$ cat config.mk
export PLATFORM = asap7
export DESIGN_NAME = taxi_fare_engine
export DESIGN_NICKNAME = d
export VERILOG_FILES = /design/src/rtl/taxi_pkg.sv /design/src/rtl/bcd_step_adder.sv /design/src/rtl/taxi_fare_engine.sv
export SDC_FILE = /design/constraint.sdc
export NUM_CORES = 1
export LEC_CHECK = 0
export ABC_AREA = 1
export BUFFER_PORTS_ARGS = -buffer_cell BUFx2_ASAP7_75t_R
export CAP_MARGIN = 10
export CELL_PAD_IN_SITES_DETAIL_PLACEMENT = 1
export CELL_PAD_IN_SITES_GLOBAL_PLACEMENT = 1
export CORE_ASPECT_RATIO = 1.75
export CORE_MARGIN = 1.5
export CORE_UTILIZATION = 25
export CORNER = BC
export DETAILED_ROUTE_END_ITERATION = 7
export PLACE_DENSITY = 0.47
export RECOVER_POWER = 100
export REMOVE_ABC_BUFFERS = 1
export SYNTH_ARGS = -nofsm -noshare
export SYNTH_HDL_FRONTEND = slang
export SYNTH_SLANG_ARGS = --single-unit
$ cat constraint.sdc
# times in ps, capacitances in fF
create_clock -name clk -period 405 [get_ports clk]
set_clock_uncertainty 5 [all_clocks]
set_input_delay 20.25 -clock clk [delete_from_list [all_inputs] [get_ports clk]]
set_output_delay 20.25 -clock clk [all_outputs]
set_load 5 [all_outputs]
$ cat src/rtl/taxi_pkg.sv
// Shared types and helpers for the taximeter fare engine.
package taxi_pkg;
  typedef enum logic [1:0] {IDLE = 2'd0, FREE = 2'd1, RUN = 2'd2, HOLD = 2'd3} state_t;
  typedef enum logic {NORMAL = 1'b0, PREMIUM = 1'b1} tariff_t;
  typedef logic [3:0] bcd_t;

  // Two-digit BCD encoding of 0..99.
  function automatic logic [7:0] to_bcd2(input int v);
    return {bcd_t'(v / 10), bcd_t'(v % 10)};
  endfunction
endpackage

$ cat src/rtl/bcd_step_adder.sv
// Adds a 2-digit BCD addend into a packed BCD fare starting at UNIT_DIGIT.
module bcd_step_adder
  import taxi_pkg::*;
#(
  parameter int DIGITS     = 6,
  parameter int UNIT_DIGIT = 2
) (
  input  logic [4*DIGITS-1:0] fare_in,
  input  logic [7:0]          addend,
  output logic [4*DIGITS-1:0] fare_out,
  output logic                carry_out
);

  logic       carry;
  logic [4:0] sum;
  bcd_t       add_d;

  always_comb begin
    fare_out = fare_in;
    carry    = 1'b0;
    sum      = 5'd0;
    add_d    = 4'd0;
    for (int i = UNIT_DIGIT; i < DIGITS; i++) begin
      add_d = (i == UNIT_DIGIT)     ? addend[3:0] :
              (i == UNIT_DIGIT + 1) ? addend[7:4] : 4'd0;
      sum   = {1'b0, fare_in[4*i +: 4]} + {1'b0, add_d} + {4'd0, carry};
      if (sum > 5'd9) begin
        sum   = sum - 5'd10;
        carry = 1'b1;
      end else begin
        carry = 1'b0;
      end
      fare_out[4*i +: 4] = sum[3:0];
    end
    // When the tens digit of the addend lands above the top digit it is itself an overflow.
    carry_out = carry | ((UNIT_DIGIT + 1 >= DIGITS) && (addend[7:4] != 4'd0));
  end

endmodule

$ cat src/rtl/taxi_fare_engine.sv
// Taximeter fare engine: meter resync, trip FSM, free allowance, BCD accumulate, saturation.
module taxi_fare_engine
  import taxi_pkg::*;
#(
  parameter int                DIGITS       = 6,
  parameter int                UNIT_DIGIT   = 2,
  parameter logic [4*DIGITS-1:0] BASE_NORMAL  = 24'h002800,
  parameter logic [4*DIGITS-1:0] BASE_PREMIUM = 24'h003000,
  parameter int                STEP_NORMAL  = 1,
  parameter int                STEP_PREMIUM = 3,
  parameter int                NIGHT_EXTRA  = 1,
  parameter int                FREE_PULSES  = 2
) (
  input  logic                clk,
  input  logic                reset,
  input  logic                normal,
  input  logic                premium,
  input  logic                night,
  input  logic                stop,
  input  logic                meter,
  output logic [4*DIGITS-1:0] fare,
  output logic [1:0]          state,
  output logic                overflow
);

  localparam logic [1:0] S_IDLE = 2'(IDLE);
  localparam logic [1:0] S_FREE = 2'(FREE);
  localparam logic [1:0] S_RUN  = 2'(RUN);
  localparam logic [1:0] S_HOLD = 2'(HOLD);
  localparam int         FCW    = (FREE_PULSES > 1) ? $clog2(FREE_PULSES) : 1;
  localparam logic [4*DIGITS-1:0] ALL_NINES = {DIGITS{4'h9}};

  logic                sync1_q, sync1_d, sync2_q, sync2_d, sync3_q, sync3_d;
  logic [1:0]          state_q, state_d;
  logic [4*DIGITS-1:0] fare_q, fare_d;
  logic                ovf_q, ovf_d;
  logic [FCW-1:0]      free_cnt_q, free_cnt_d;
  logic                night_q, night_d;
  tariff_t             tariff_q, tariff_d;

  logic                pulse;
  int                  addend_int;
  logic [7:0]          addend;
  logic [4*DIGITS-1:0] sum_fare;
  logic                sum_carry;

  bcd_step_adder #(.DIGITS(DIGITS), .UNIT_DIGIT(UNIT_DIGIT)) u_add (
    .fare_in  (fare_q),
    .addend   (addend),
    .fare_out (sum_fare),
    .carry_out(sum_carry)
  );

  always_comb begin
    sync1_d    = meter;
    sync2_d    = sync1_q;
    sync3_d    = sync2_q;
    state_d    = state_q;
    fare_d     = fare_q;
    ovf_d      = ovf_q;
    free_cnt_d = free_cnt_q;
    night_d    = night_q;
    tariff_d   = tariff_q;

    pulse      = sync2_q & ~sync3_q;
    addend_int = ((tariff_q == PREMIUM) ? STEP_PREMIUM : STEP_NORMAL) +
                 (night_q ? NIGHT_EXTRA : 0);
    addend     = to_bcd2(addend_int);

    // A trip start swallows any pulse arriving in the same cycle.
    if (normal || premium) begin
      tariff_d   = normal ? NORMAL : PREMIUM;
      fare_d     = normal ? BASE_NORMAL : BASE_PREMIUM;
      ovf_d      = 1'b0;
      night_d    = night;
      free_cnt_d = '0;
      state_d    = (FREE_PULSES > 0) ? S_FREE : S_RUN;
    end else if (stop && (state_q == S_FREE || state_q == S_RUN)) begin
      state_d = S_HOLD;
    end else if (pulse) begin
      case (state_q)
        S_FREE: begin
          free_cnt_d = free_cnt_q + FCW'(1);
          if (free_cnt_q == FCW'(FREE_PULSES - 1)) state_d = S_RUN;
        end
        S_RUN: begin
          if (sum_carry || ovf_q) begin
            fare_d = ALL_NINES;
            ovf_d  = 1'b1;
          end else begin
            fare_d = sum_fare;
          end
        end
        default: ;
      endcase
    end
  end

  always_ff @(posedge clk) begin
    if (reset) begin
      sync1_q    <= 1'b0;
      sync2_q    <= 1'b0;
      sync3_q    <= 1'b0;
      state_q    <= S_IDLE;
      fare_q     <= '0;
      ovf_q      <= 1'b0;
      free_cnt_q <= '0;
      night_q    <= 1'b0;
      tariff_q   <= NORMAL;
    end else begin
      sync1_q    <= sync1_d;
      sync2_q    <= sync2_d;
      sync3_q    <= sync3_d;
      state_q    <= state_d;
      fare_q     <= fare_d;
      ovf_q      <= ovf_d;
      free_cnt_q <= free_cnt_d;
      night_q    <= night_d;
      tariff_q   <= tariff_d;
    end
  end

  assign fare     = fare_q;
  assign state    = state_q;
  assign overflow = ovf_q;

endmodule

==> results.txt, run 1 <==
----------------------------------------------------
[Detailed routing]
  Final routed wirelength across all metal layers ... between 600 and 700 µm
  Initial drt markers ... 23
  Final antenna-violating net count ... 0
  Via Count ... 1960
  DRC violation count after routing ... 0
  Routed WL per cell ... 1.76 µm
  M2 routed wirelength after detailed routing ... 223 µm
  Routed wl M4 ... between 15 and 20 µm
  M3 wirelength from detailed routing ... 389 µm
  Iteration count of the initial detailed-routing pass ... 2
  Ratio of routed vias to standard cells ... approximately 5.2
  Highest routed layer ... M5

[Power and ir drop]
  Pint ... around 140 µW
  Reg power frac ... 50.9%
  Leakage power total ... approximately 20 nW
  Clk pwr share ... between 20% and 30%
  IR Drop Worst-Case VDD ... about 0.0016 V
  Combinational cell fraction of total power ... 22.7%
  Cell area power density ... 5840 nW/µm²
  Power spent charging and discharging nets ... around 65 µW
  Net Sw Frac ... 32.1%

[Clocking]
  Root Buffer Master ... BUFx4_ASAP7_75t_R
  CTS buffer count ... 3
  Number of H-tree levels ... 1
  Max clock buf depth ... 2
  Later-pin clock latency in the skew report ... 42 ps
  Clock transition at the registers of the reported paths ... ~22 ps
  TritonCTS clock tree ... done
  Clk sink count ... 26

[STA]
  Final worst-path setup slack ... roughly 21 ps
  Relative slew slack ... between 70% and 80%
  RSZ-0062 raised after global routing ... no
  Number of endpoints with negative hold slack in the final report ... 0
  Transition time of the tightest slew-check pin ... 94.3 ps
  Final worst-path cycle share ... a little over nine tenths
  Peak Freq ... 2600 MHz
  Min Clock Period, post-route ... just under 400 ps
  Sum of negative setup slack ... 0 ps
  Number of pins exceeding their max-slew limit in the final report ... 0
  Final Setup Violations ... 0

[Logic synthesis]
  Main flop type after synthesis ... DFFHQNx1_ASAP7_75t_R
  Synthesized area ... 29.2 µm²
  Portion of the post-synthesis area used by sequential elements ... approximately 26%
  Fraction of synthesized cell area taken by the top area cell type ... 26.0%
  Dominant cells by area after synthesis ... DFFHQNx1_ASAP7_75t_R (26%), AOI21x1_ASAP7_75t_R (12%), OAI21x1_ASAP7_75t_R (7.2%)
  Cell count after synthesis ... 234
  Cell type with the largest total area after synthesis ... DFFHQNx1_ASAP7_75t_R
  Mean area per synthesized cell ... 0.125 µm²
  Most used standard cells in the synthesized netlist ... AOI21x1_ASAP7_75t_R (29), INVx1_ASAP7_75t_R (28), DFFHQNx1_ASAP7_75t_R (26)
  Synthesis Warnings ... 1
  Async SR Flop Fraction ... 0%
  Top-count cell post-synth ... AOI21x1_ASAP7_75t_R
  Number of library cell types mapped by synthesis ... 35
  Flip-flop and latch count after synthesis ... 26

[Placement]
  Final GP Congestion ... around 0.5
  Worst setup slack after placement ... ~2.0 ps
  Buffers added on ports ... 29
  Instance area after placement ... about 33 µm²
  Total half-perimeter wirelength after legalization and detailed placement ... ~530 µm

[Critical path]
  CP Max Fanout ... 9
  Setup crit start kind ... flop
  Logic depth of the worst register-to-register path ... 17
  Endpoint type of the worst setup path ... flop
  Critical setup path kind ... reg2reg
  Required time of the critical path ... approximately 430 ps
  Arrival time reported for the critical path endpoint ... 410 ps

[GRT]
  GRT Util Overall ... 4.34%
  First-pass GRT wire length ... about 1.0 mm
  Vias in the first global route ... between 2000 and 2500
  Maximum number of pins on one net before global-route repair ... 20
  GRT overflow ... 0

[Finish]
  Utilization after layout ... between 30% and 40%
  Share of cells above drive strength 1 ... roughly 33%
  Area of all placed cells without fillers ... between 30 and 40 µm²
  Fillers ... around 680
  Nets ... between 200 and 300
  Layout Area Growth over Synthesis ... 18.4%
  Area of the multi-input gates ... roughly 18 µm²
  Storage element area ... between 7 and 8 µm²
  Antenna diode instance count ... 0

[Min path]
  Hold Path Depth ... 2
  Worst hold path class ... in2reg

[Floorplan]
  I/O pins ... 34
  Std-Cell Core Area ... approximately 110 µm²
  Initial Util ... between 20 and 30%
  Overall die width ... ~11 µm
  DIE AREA ... 193 µm²
  Num rows ... 52
  Vert. Die Dim ... approximately 17 µm

[Run status]
  Result of the run ... complete, no violations

[Job]
  Max Cap Violations ... 0

----------------------------------------------------
## registers in the layout, summed over array words and instances, names as in the netlist
register,flops
fare,17
state,2
free_cnt_q,1
night_q,1
overflow,1
sync1_q,1
sync2_q,1
sync3_q,1
tariff_q,1
## cell families (layout without fill, tap and decap cells)
logic type               Yosys count  after routing  synth area share (%)
AO/OA/AOI/OAI                     72             72                  27.7
AND/OR/NAND/NOR                   71             71                  27.5
buffers and inverters             50             83                  10.6
flip-flops                        26             26                  26.0
XOR/XNOR                          12             12                  6.64
adder cells (fa/ha/maj)            2              2                  1.40
other                              1              4                 0.150
## power by group through the flow
| stage | combinational, mW | sequential, mW | clock (mW) |
|---|---|---|---|
| 3_5_place_dp | 0.0426 | 0.107 | 0 |
| 4_1_cts | 0.0441 | 0.103 | 0.0549 |
| 5_1_grt | 0.0482 | 0.103 | 0.0577 |
| 2_1_floorplan | 0.0321 | 0.107 | 0 |
| 3_3_place_gp | 0.0427 | 0.107 | 0 |
| 6_report | 0.0458 | 0.103 | 0.0533 |
## cell usage in the layout, fill, tap and decap left out, types with 10 or more instances in the layout
cell,count
AO21x1_ASAP7_75t_R,10
AOI21x1_ASAP7_75t_R,29
BUFx2_ASAP7_75t_R,37
DFFHQNx1_ASAP7_75t_R,25
INVx1_ASAP7_75t_R,34
NAND2x1_ASAP7_75t_R,22
NOR2x1_ASAP7_75t_R,14
OA21x2_ASAP7_75t_R,10
OAI21x1_ASAP7_75t_R,18
## per-layer routing
| metal | vias to the layer above | track usage (%) |
|---|---|---|
| M4 | 25 | 0.669 |
| M5 | 0 | 1.93 |
| M2 | 1072 | 7.50 |
| M7 | - | 0 |
| M3 | 49 | 10.6 |
| M1 | 814 | - |
| M6 | 0 | 0 |
## metrics by stage
stage	hold WS (ps)	total power, mW	cells
global route	1.91	0.209	374
finish	0.940	0.202	374
detailed placement	29.1	0.150	359
floorplan	9.98	0.139	222
CTS	0.999	0.202	370
global placement	28.6	0.150	359
## what timing repair did
action / CTS / global route
endpoints found under the hold margin: 4 / 0
hold buffers: 7 / 0
setup endpoints to repair: 2 / 8
setup buffers: 0 / 4
pin swaps: 0 / 0
gates resized for setup: 1 / 0
## final cells by class
cell class / instances / share of cell area, %
tap: 104 / 8.78
clock inverter: 1 / 0.211
sequential: 26 / 22.0
multi-input combinational: 157 / 53.4
inverter: 35 / 4.47
timing repair buffer: 44 / 9.75
clock buffer: 3 / 0.886
tie: 4 / 0.506
## worst max-delay path, cell delays in order, from the launching register on
cell and delay, ps:
DFFHQNx2_ASAP7_75t_R 53, BUFx3_ASAP7_75t_R 20, FAx1_ASAP7_75t_R 45, NAND3x1_ASAP7_75t_R 26
AOI21x1_ASAP7_75t_R 15, OAI21x1_ASAP7_75t_R 15, AOI21x1_ASAP7_75t_R 12, AOI21x1_ASAP7_75t_R 18
AOI21x1_ASAP7_75t_R 10, AOI21x1_ASAP7_75t_R 12, AOI21x1_ASAP7_75t_R 15, NAND2x2_ASAP7_75t_R 19
XOR2x2_ASAP7_75t_R 33, OAI21x1_ASAP7_75t_R 10, OAI21x1_ASAP7_75t_R 9, BUFx3_ASAP7_75t_R 26
NAND3x1_ASAP7_75t_R 11, AOI21x1_ASAP7_75t_R 10
## final timing paths
check | end | startpoint | slack (ps)
max reg2reg | fare[10]$_SDFFE_PP0P_ | night_q$_SDFFE_PP0P_ | 21
max | fare[10]$_SDFFE_PP0P_ | night_q$_SDFFE_PP0P_ | 21
min reg2reg | sync2_q$_SDFF_PP0_ | sync1_q$_SDFF_PP0_ | 29
min | fare[16]$_SDFFE_PP0P_ | reset | 0.9
No activity file was read; power rests on OpenSTA's default activity.
==> run 2, diff against run 1 <==
CORE_MARGIN = not set   (was 1.5)
CORE_UTILIZATION = 45   (was 25)
PLACE_DENSITY = 0.77   (was 0.47)
SYNTH_HIERARCHICAL = 1   (was not set)
SYNTH_MINIMUM_KEEP_SIZE = 0   (was not set)
==> results.txt, run 2 <==
----------------------------------------------------
[Min path]
  Hold Path Depth ... 3 (+1)
  End of the worst hold path ... night_q$_SDFFE_PP0P_
  Worst hold path class ... in2reg
  Worst hold path startpoint ... night

[Critical path]
  Logic depth of the worst register-to-register path ... 24 (+7)
  Worst R2R Setup Slack ... -58 ps (-79 ps)
  Stage delay of the slowest cell on the critical path ... 44 ps (-9 ps)
  Standard cell with the maximum stage delay on the critical path ... FAx1_ASAP7_75t_R
  Arrival time reported for the critical path endpoint ... 490 ps (+80 ps)
  Critical setup path kind ... reg2reg
  Worst path most repeated cell ... OAI21x1_ASAP7_75t_R
  Worst flop-to-flop path endpoint ... fare[11]$_SDFFE_PP0P_
  Setup crit start kind ... flop
  CP Max Fanout ... 3 (-6)
  Endpoint type of the worst setup path ... flop
  Required time of the critical path ... 431 ps (about the same)
  Critical path cell sequence ... XOR2x2, INVx2, OAI21x1, AOI22x1, FAx1, NAND2x1, AND2x2, MAJx2, OAI21x1, AOI22x1, FAx1, INVx1, AOI21x1, OAI21x1, AO31x2, OAI21x1, AOI21x1, INVx1, BUFx3, BUFx3, NOR3x1, OAI21x1, NAND2x1, AOI21x1
  Reg-to-reg startpoint ... tariff_q$_SDFFE_PP0P_

[Floorplan]
  Initial Util ... 46.2% (+21 points)
  I/O pins ... 34 (unchanged)
  DIE AREA ... 117 µm² (-39%)
  Vert. Die Dim ... 13.6 µm (-21%)
  Num rows ... 42 (-19%)
  Overall die width ... 8.62 µm (-23%)
  Std-Cell Core Area ... 74.7 µm² (-35%)

[Logic synthesis]
  Main flop type after synthesis ... DFFHQNx1_ASAP7_75t_R
  Flip-flop and latch count after synthesis ... 33 (+27%)
  Cell type with the largest total area after synthesis ... DFFHQNx1_ASAP7_75t_R
  Mean area per synthesized cell ... 0.118 µm² (-5.3%)
  Synthesized area ... 34.5 µm² (+18%)
  Top-count cell post-synth ... INVx1_ASAP7_75t_R
  Number of library cell types mapped by synthesis ... 35 (unchanged)
  Synthesis Warnings ... 33 (+32)
  Most used standard cells in the synthesized netlist ... INVx1_ASAP7_75t_R (53), NAND2x1_ASAP7_75t_R (34), DFFHQNx1_ASAP7_75t_R (33)
  Portion of the post-synthesis area used by sequential elements ... 27.9% (+1.9 points)
  Cell count after synthesis ... 292 (+25%)
  Fraction of synthesized cell area taken by the top area cell type ... 27.9% (+1.9 points)
  Dominant cells by area after synthesis ... DFFHQNx1_ASAP7_75t_R (28%), AOI21x1_ASAP7_75t_R (9.1%), NAND2x1_ASAP7_75t_R (8.6%)
  Async SR Flop Fraction ... 0% (unchanged)

[Detailed routing]
  Iteration count of the initial detailed-routing pass ... 3 (+1)
  Ratio of routed vias to standard cells ... 5.28 (+0.72%)
  Via Count ... 2391 (+22%)
  Final antenna-violating net count ... 0 (unchanged)
  Final routed wirelength across all metal layers ... 709 µm (+7.4%)
  DRC violation count after routing ... 0 (unchanged)
  Initial drt markers ... 31 (+35%)
  Routed WL per cell ... 1.57 µm (-11%)

[STA]
  Peak Freq ... 2160 MHz (-17%)
  Number of pins exceeding their max-slew limit in the final report ... 0 (unchanged)
  Final worst-path setup slack ... -58.3 ps (-79.1 ps)
  Final Setup Violations ... 25 (+25)
  Relative slew slack ... 62.7% (-7.8 points)
  Final worst-path cycle share ... 114% (+20 points)
  RSZ-0062 raised after global routing ... yes
  Transition time of the tightest slew-check pin ... 119 ps (+25.0 ps)
  Min Clock Period, post-route ... 463 ps (+79.1 ps)
  Number of endpoints with negative hold slack in the final report ... 0 (unchanged)
  Sum of negative setup slack ... -1289 ps (-1289 ps)

[Clocking]
  Number of H-tree levels ... 2 (+1)
  TritonCTS clock tree ... done
  Max clock buf depth ... 2 (unchanged)
  Clk sink count ... 33 (+27%)
  Later-pin clock latency in the skew report ... 42 ps (about the same)
  CTS buffer count ... 5 (+2)
  Clock transition at the registers of the reported paths ... 17 ps (-5 ps)
  Root Buffer Master ... BUFx4_ASAP7_75t_R

[Power and ir drop]
  Cell area power density ... 9150 nW/µm² (+57%)
  IR Drop Worst-Case VDD ... 0.00378 V (+140%)
  Leakage power total ... 30.0 nW (+47%)

[Finish]
  Layout Area Growth over Synthesis ... 29.7%
  Largest register FFs ... 24 (+7)
  Commonest non-fill, non-tap cell in the layout ... INVx1_ASAP7_75t_R
  Area of all placed cells without fillers ... 44.7 µm² (+29%)
  Nets ... 379 (+35%)
  Highest-count cells in the layout ignoring fill and taps ... INVx1_ASAP7_75t_R (52), BUFx2_ASAP7_75t_R (40), BUFx3_ASAP7_75t_R (35)
  Share of cells above drive strength 1 ... 39.0% (+6.1 points)
  Antenna diode instance count ... 0 (unchanged)

[GRT]
  Maximum number of pins on one net before global-route repair ... 24 (+20%)
  GRT Util Overall ... 7.93% (+3.6 points)
  GRT overflow ... 0 (unchanged)
  Vias in the first global route ... 2593 (+25%)
  First-pass GRT wire length ... 1.17 mm (+12%)

[Placement]
  Total half-perimeter wirelength after legalization and detailed placement ... 518 µm (-2.9%)
  Final GP Congestion ... 0.557 (+8.1%)
  Buffers added on ports ... 33 (+14%)
  Instance area after placement ... 40.3 µm² (+21%)

[Job]
  Max Cap Violations ... 0 (unchanged)

[Run status]
  Result of the run ... finished, violations left
  Violations in the final reports ... negative setup slack

----------------------------------------------------
[run 2: how the worst max path moves through the flow]
stage,cells after the start,startpoint,slack (ps),end
global placement,23,night_q$_SDFFE_PP0P_,-48,fare[8]$_SDFFE_PP0P_
global route,24,tariff_q$_SDFFE_PP0P_,-76,fare[11]$_SDFFE_PP0P_
detailed placement,23,night_q$_SDFFE_PP0P_,-59,fare[22]$_SDFFE_PP0P_
CTS,23,night_q$_SDFFE_PP0P_,-52,fare[1]$_SDFFE_PP0P_
finish,24,tariff_q$_SDFFE_PP0P_,-58,fare[11]$_SDFFE_PP0P_
floorplan,23,night_q$_SDFFE_PP0P_,-103,fare[3]$_SDFFE_PP0P_
[run 2: per-layer routing]
| metal | wire (µm) | track usage [%] |
|---|---|---|
| M7 | 0 | 0 |
| M3 | 428 | 20.2 |
| M6 | 0 | 0 |
| M4 | 25 | 1.90 |
| M5 | 22 | 2.66 |
| M2 | 231 | 13.2 |
[run 2: cell families (layout without fill, tap and decap cells)]
group / Yosys count / count (layout) / share of synthesized area [%]
xor+xnor: 18 / 18 / 8.50
buf+inv: 77 / 146 / 12.6
other cells: 1 / 8 / 0.127
compound gates: 68 / 68 / 22.0
simple gates: 90 / 91 / 26.2
fa+ha+maj: 5 / 5 / 2.75
flops: 33 / 33 / 27.9
[run 2: power breakdown]
part | switching (mW) | leakage, nW | internal (mW)
combinational | 0.0528 | 22.8 | 0.0505
sequential | 0.00175 | 5.40 | 0.126
clock | 0.0511 | 1.75 | 0.128
[run 2: timing repair]
item                                    CTS  global route
hold buffers                              6             1
setup buffers                            12             3
gates resized for setup                   6             2
endpoints found under the hold margin     6             1
pin swaps                                30            16
gates cloned                              1             0
endpoints found under the setup margin   25            25
[run 2: per-stage QoR]
step           utilization (%)  cells  worst slack (ps)  hold WS, ps  power (mW)
4_1_cts                   59.3    449             -51.8        0.137       0.410
6_report                  59.9    453             -58.3         5.38       0.410
2_1_floorplan                -    282              -103         9.98       0.201
3_5_place_dp              53.9    423             -59.4         28.6       0.226
5_1_grt                   59.9    453             -76.0         3.57       0.419
3_3_place_gp              53.9    423             -48.2         28.1       0.225
[run 2: layout make-up]
cell class / count / area [µm²]
sequential: 33 / 9.62
timing repair buffer: 78 / 6.42
clock buffer: 8 / 1.82
fill: 595 / 30.0
inverter: 60 / 2.80
tie: 8 / 0.350
multi-input combinational: 182 / 21.3
tap: 84 / 2.45
[run 2: critical path, delay by kind of cell (launching register included)]
family,cells,cell delay (ps)
flip-flops,1,43
adder cells (fa/ha/maj),3,105
AO/OA/AOI/OAI,11,138
buffers and inverters,5,68
XOR/XNOR,1,30
AND/OR/NAND/NOR,4,61
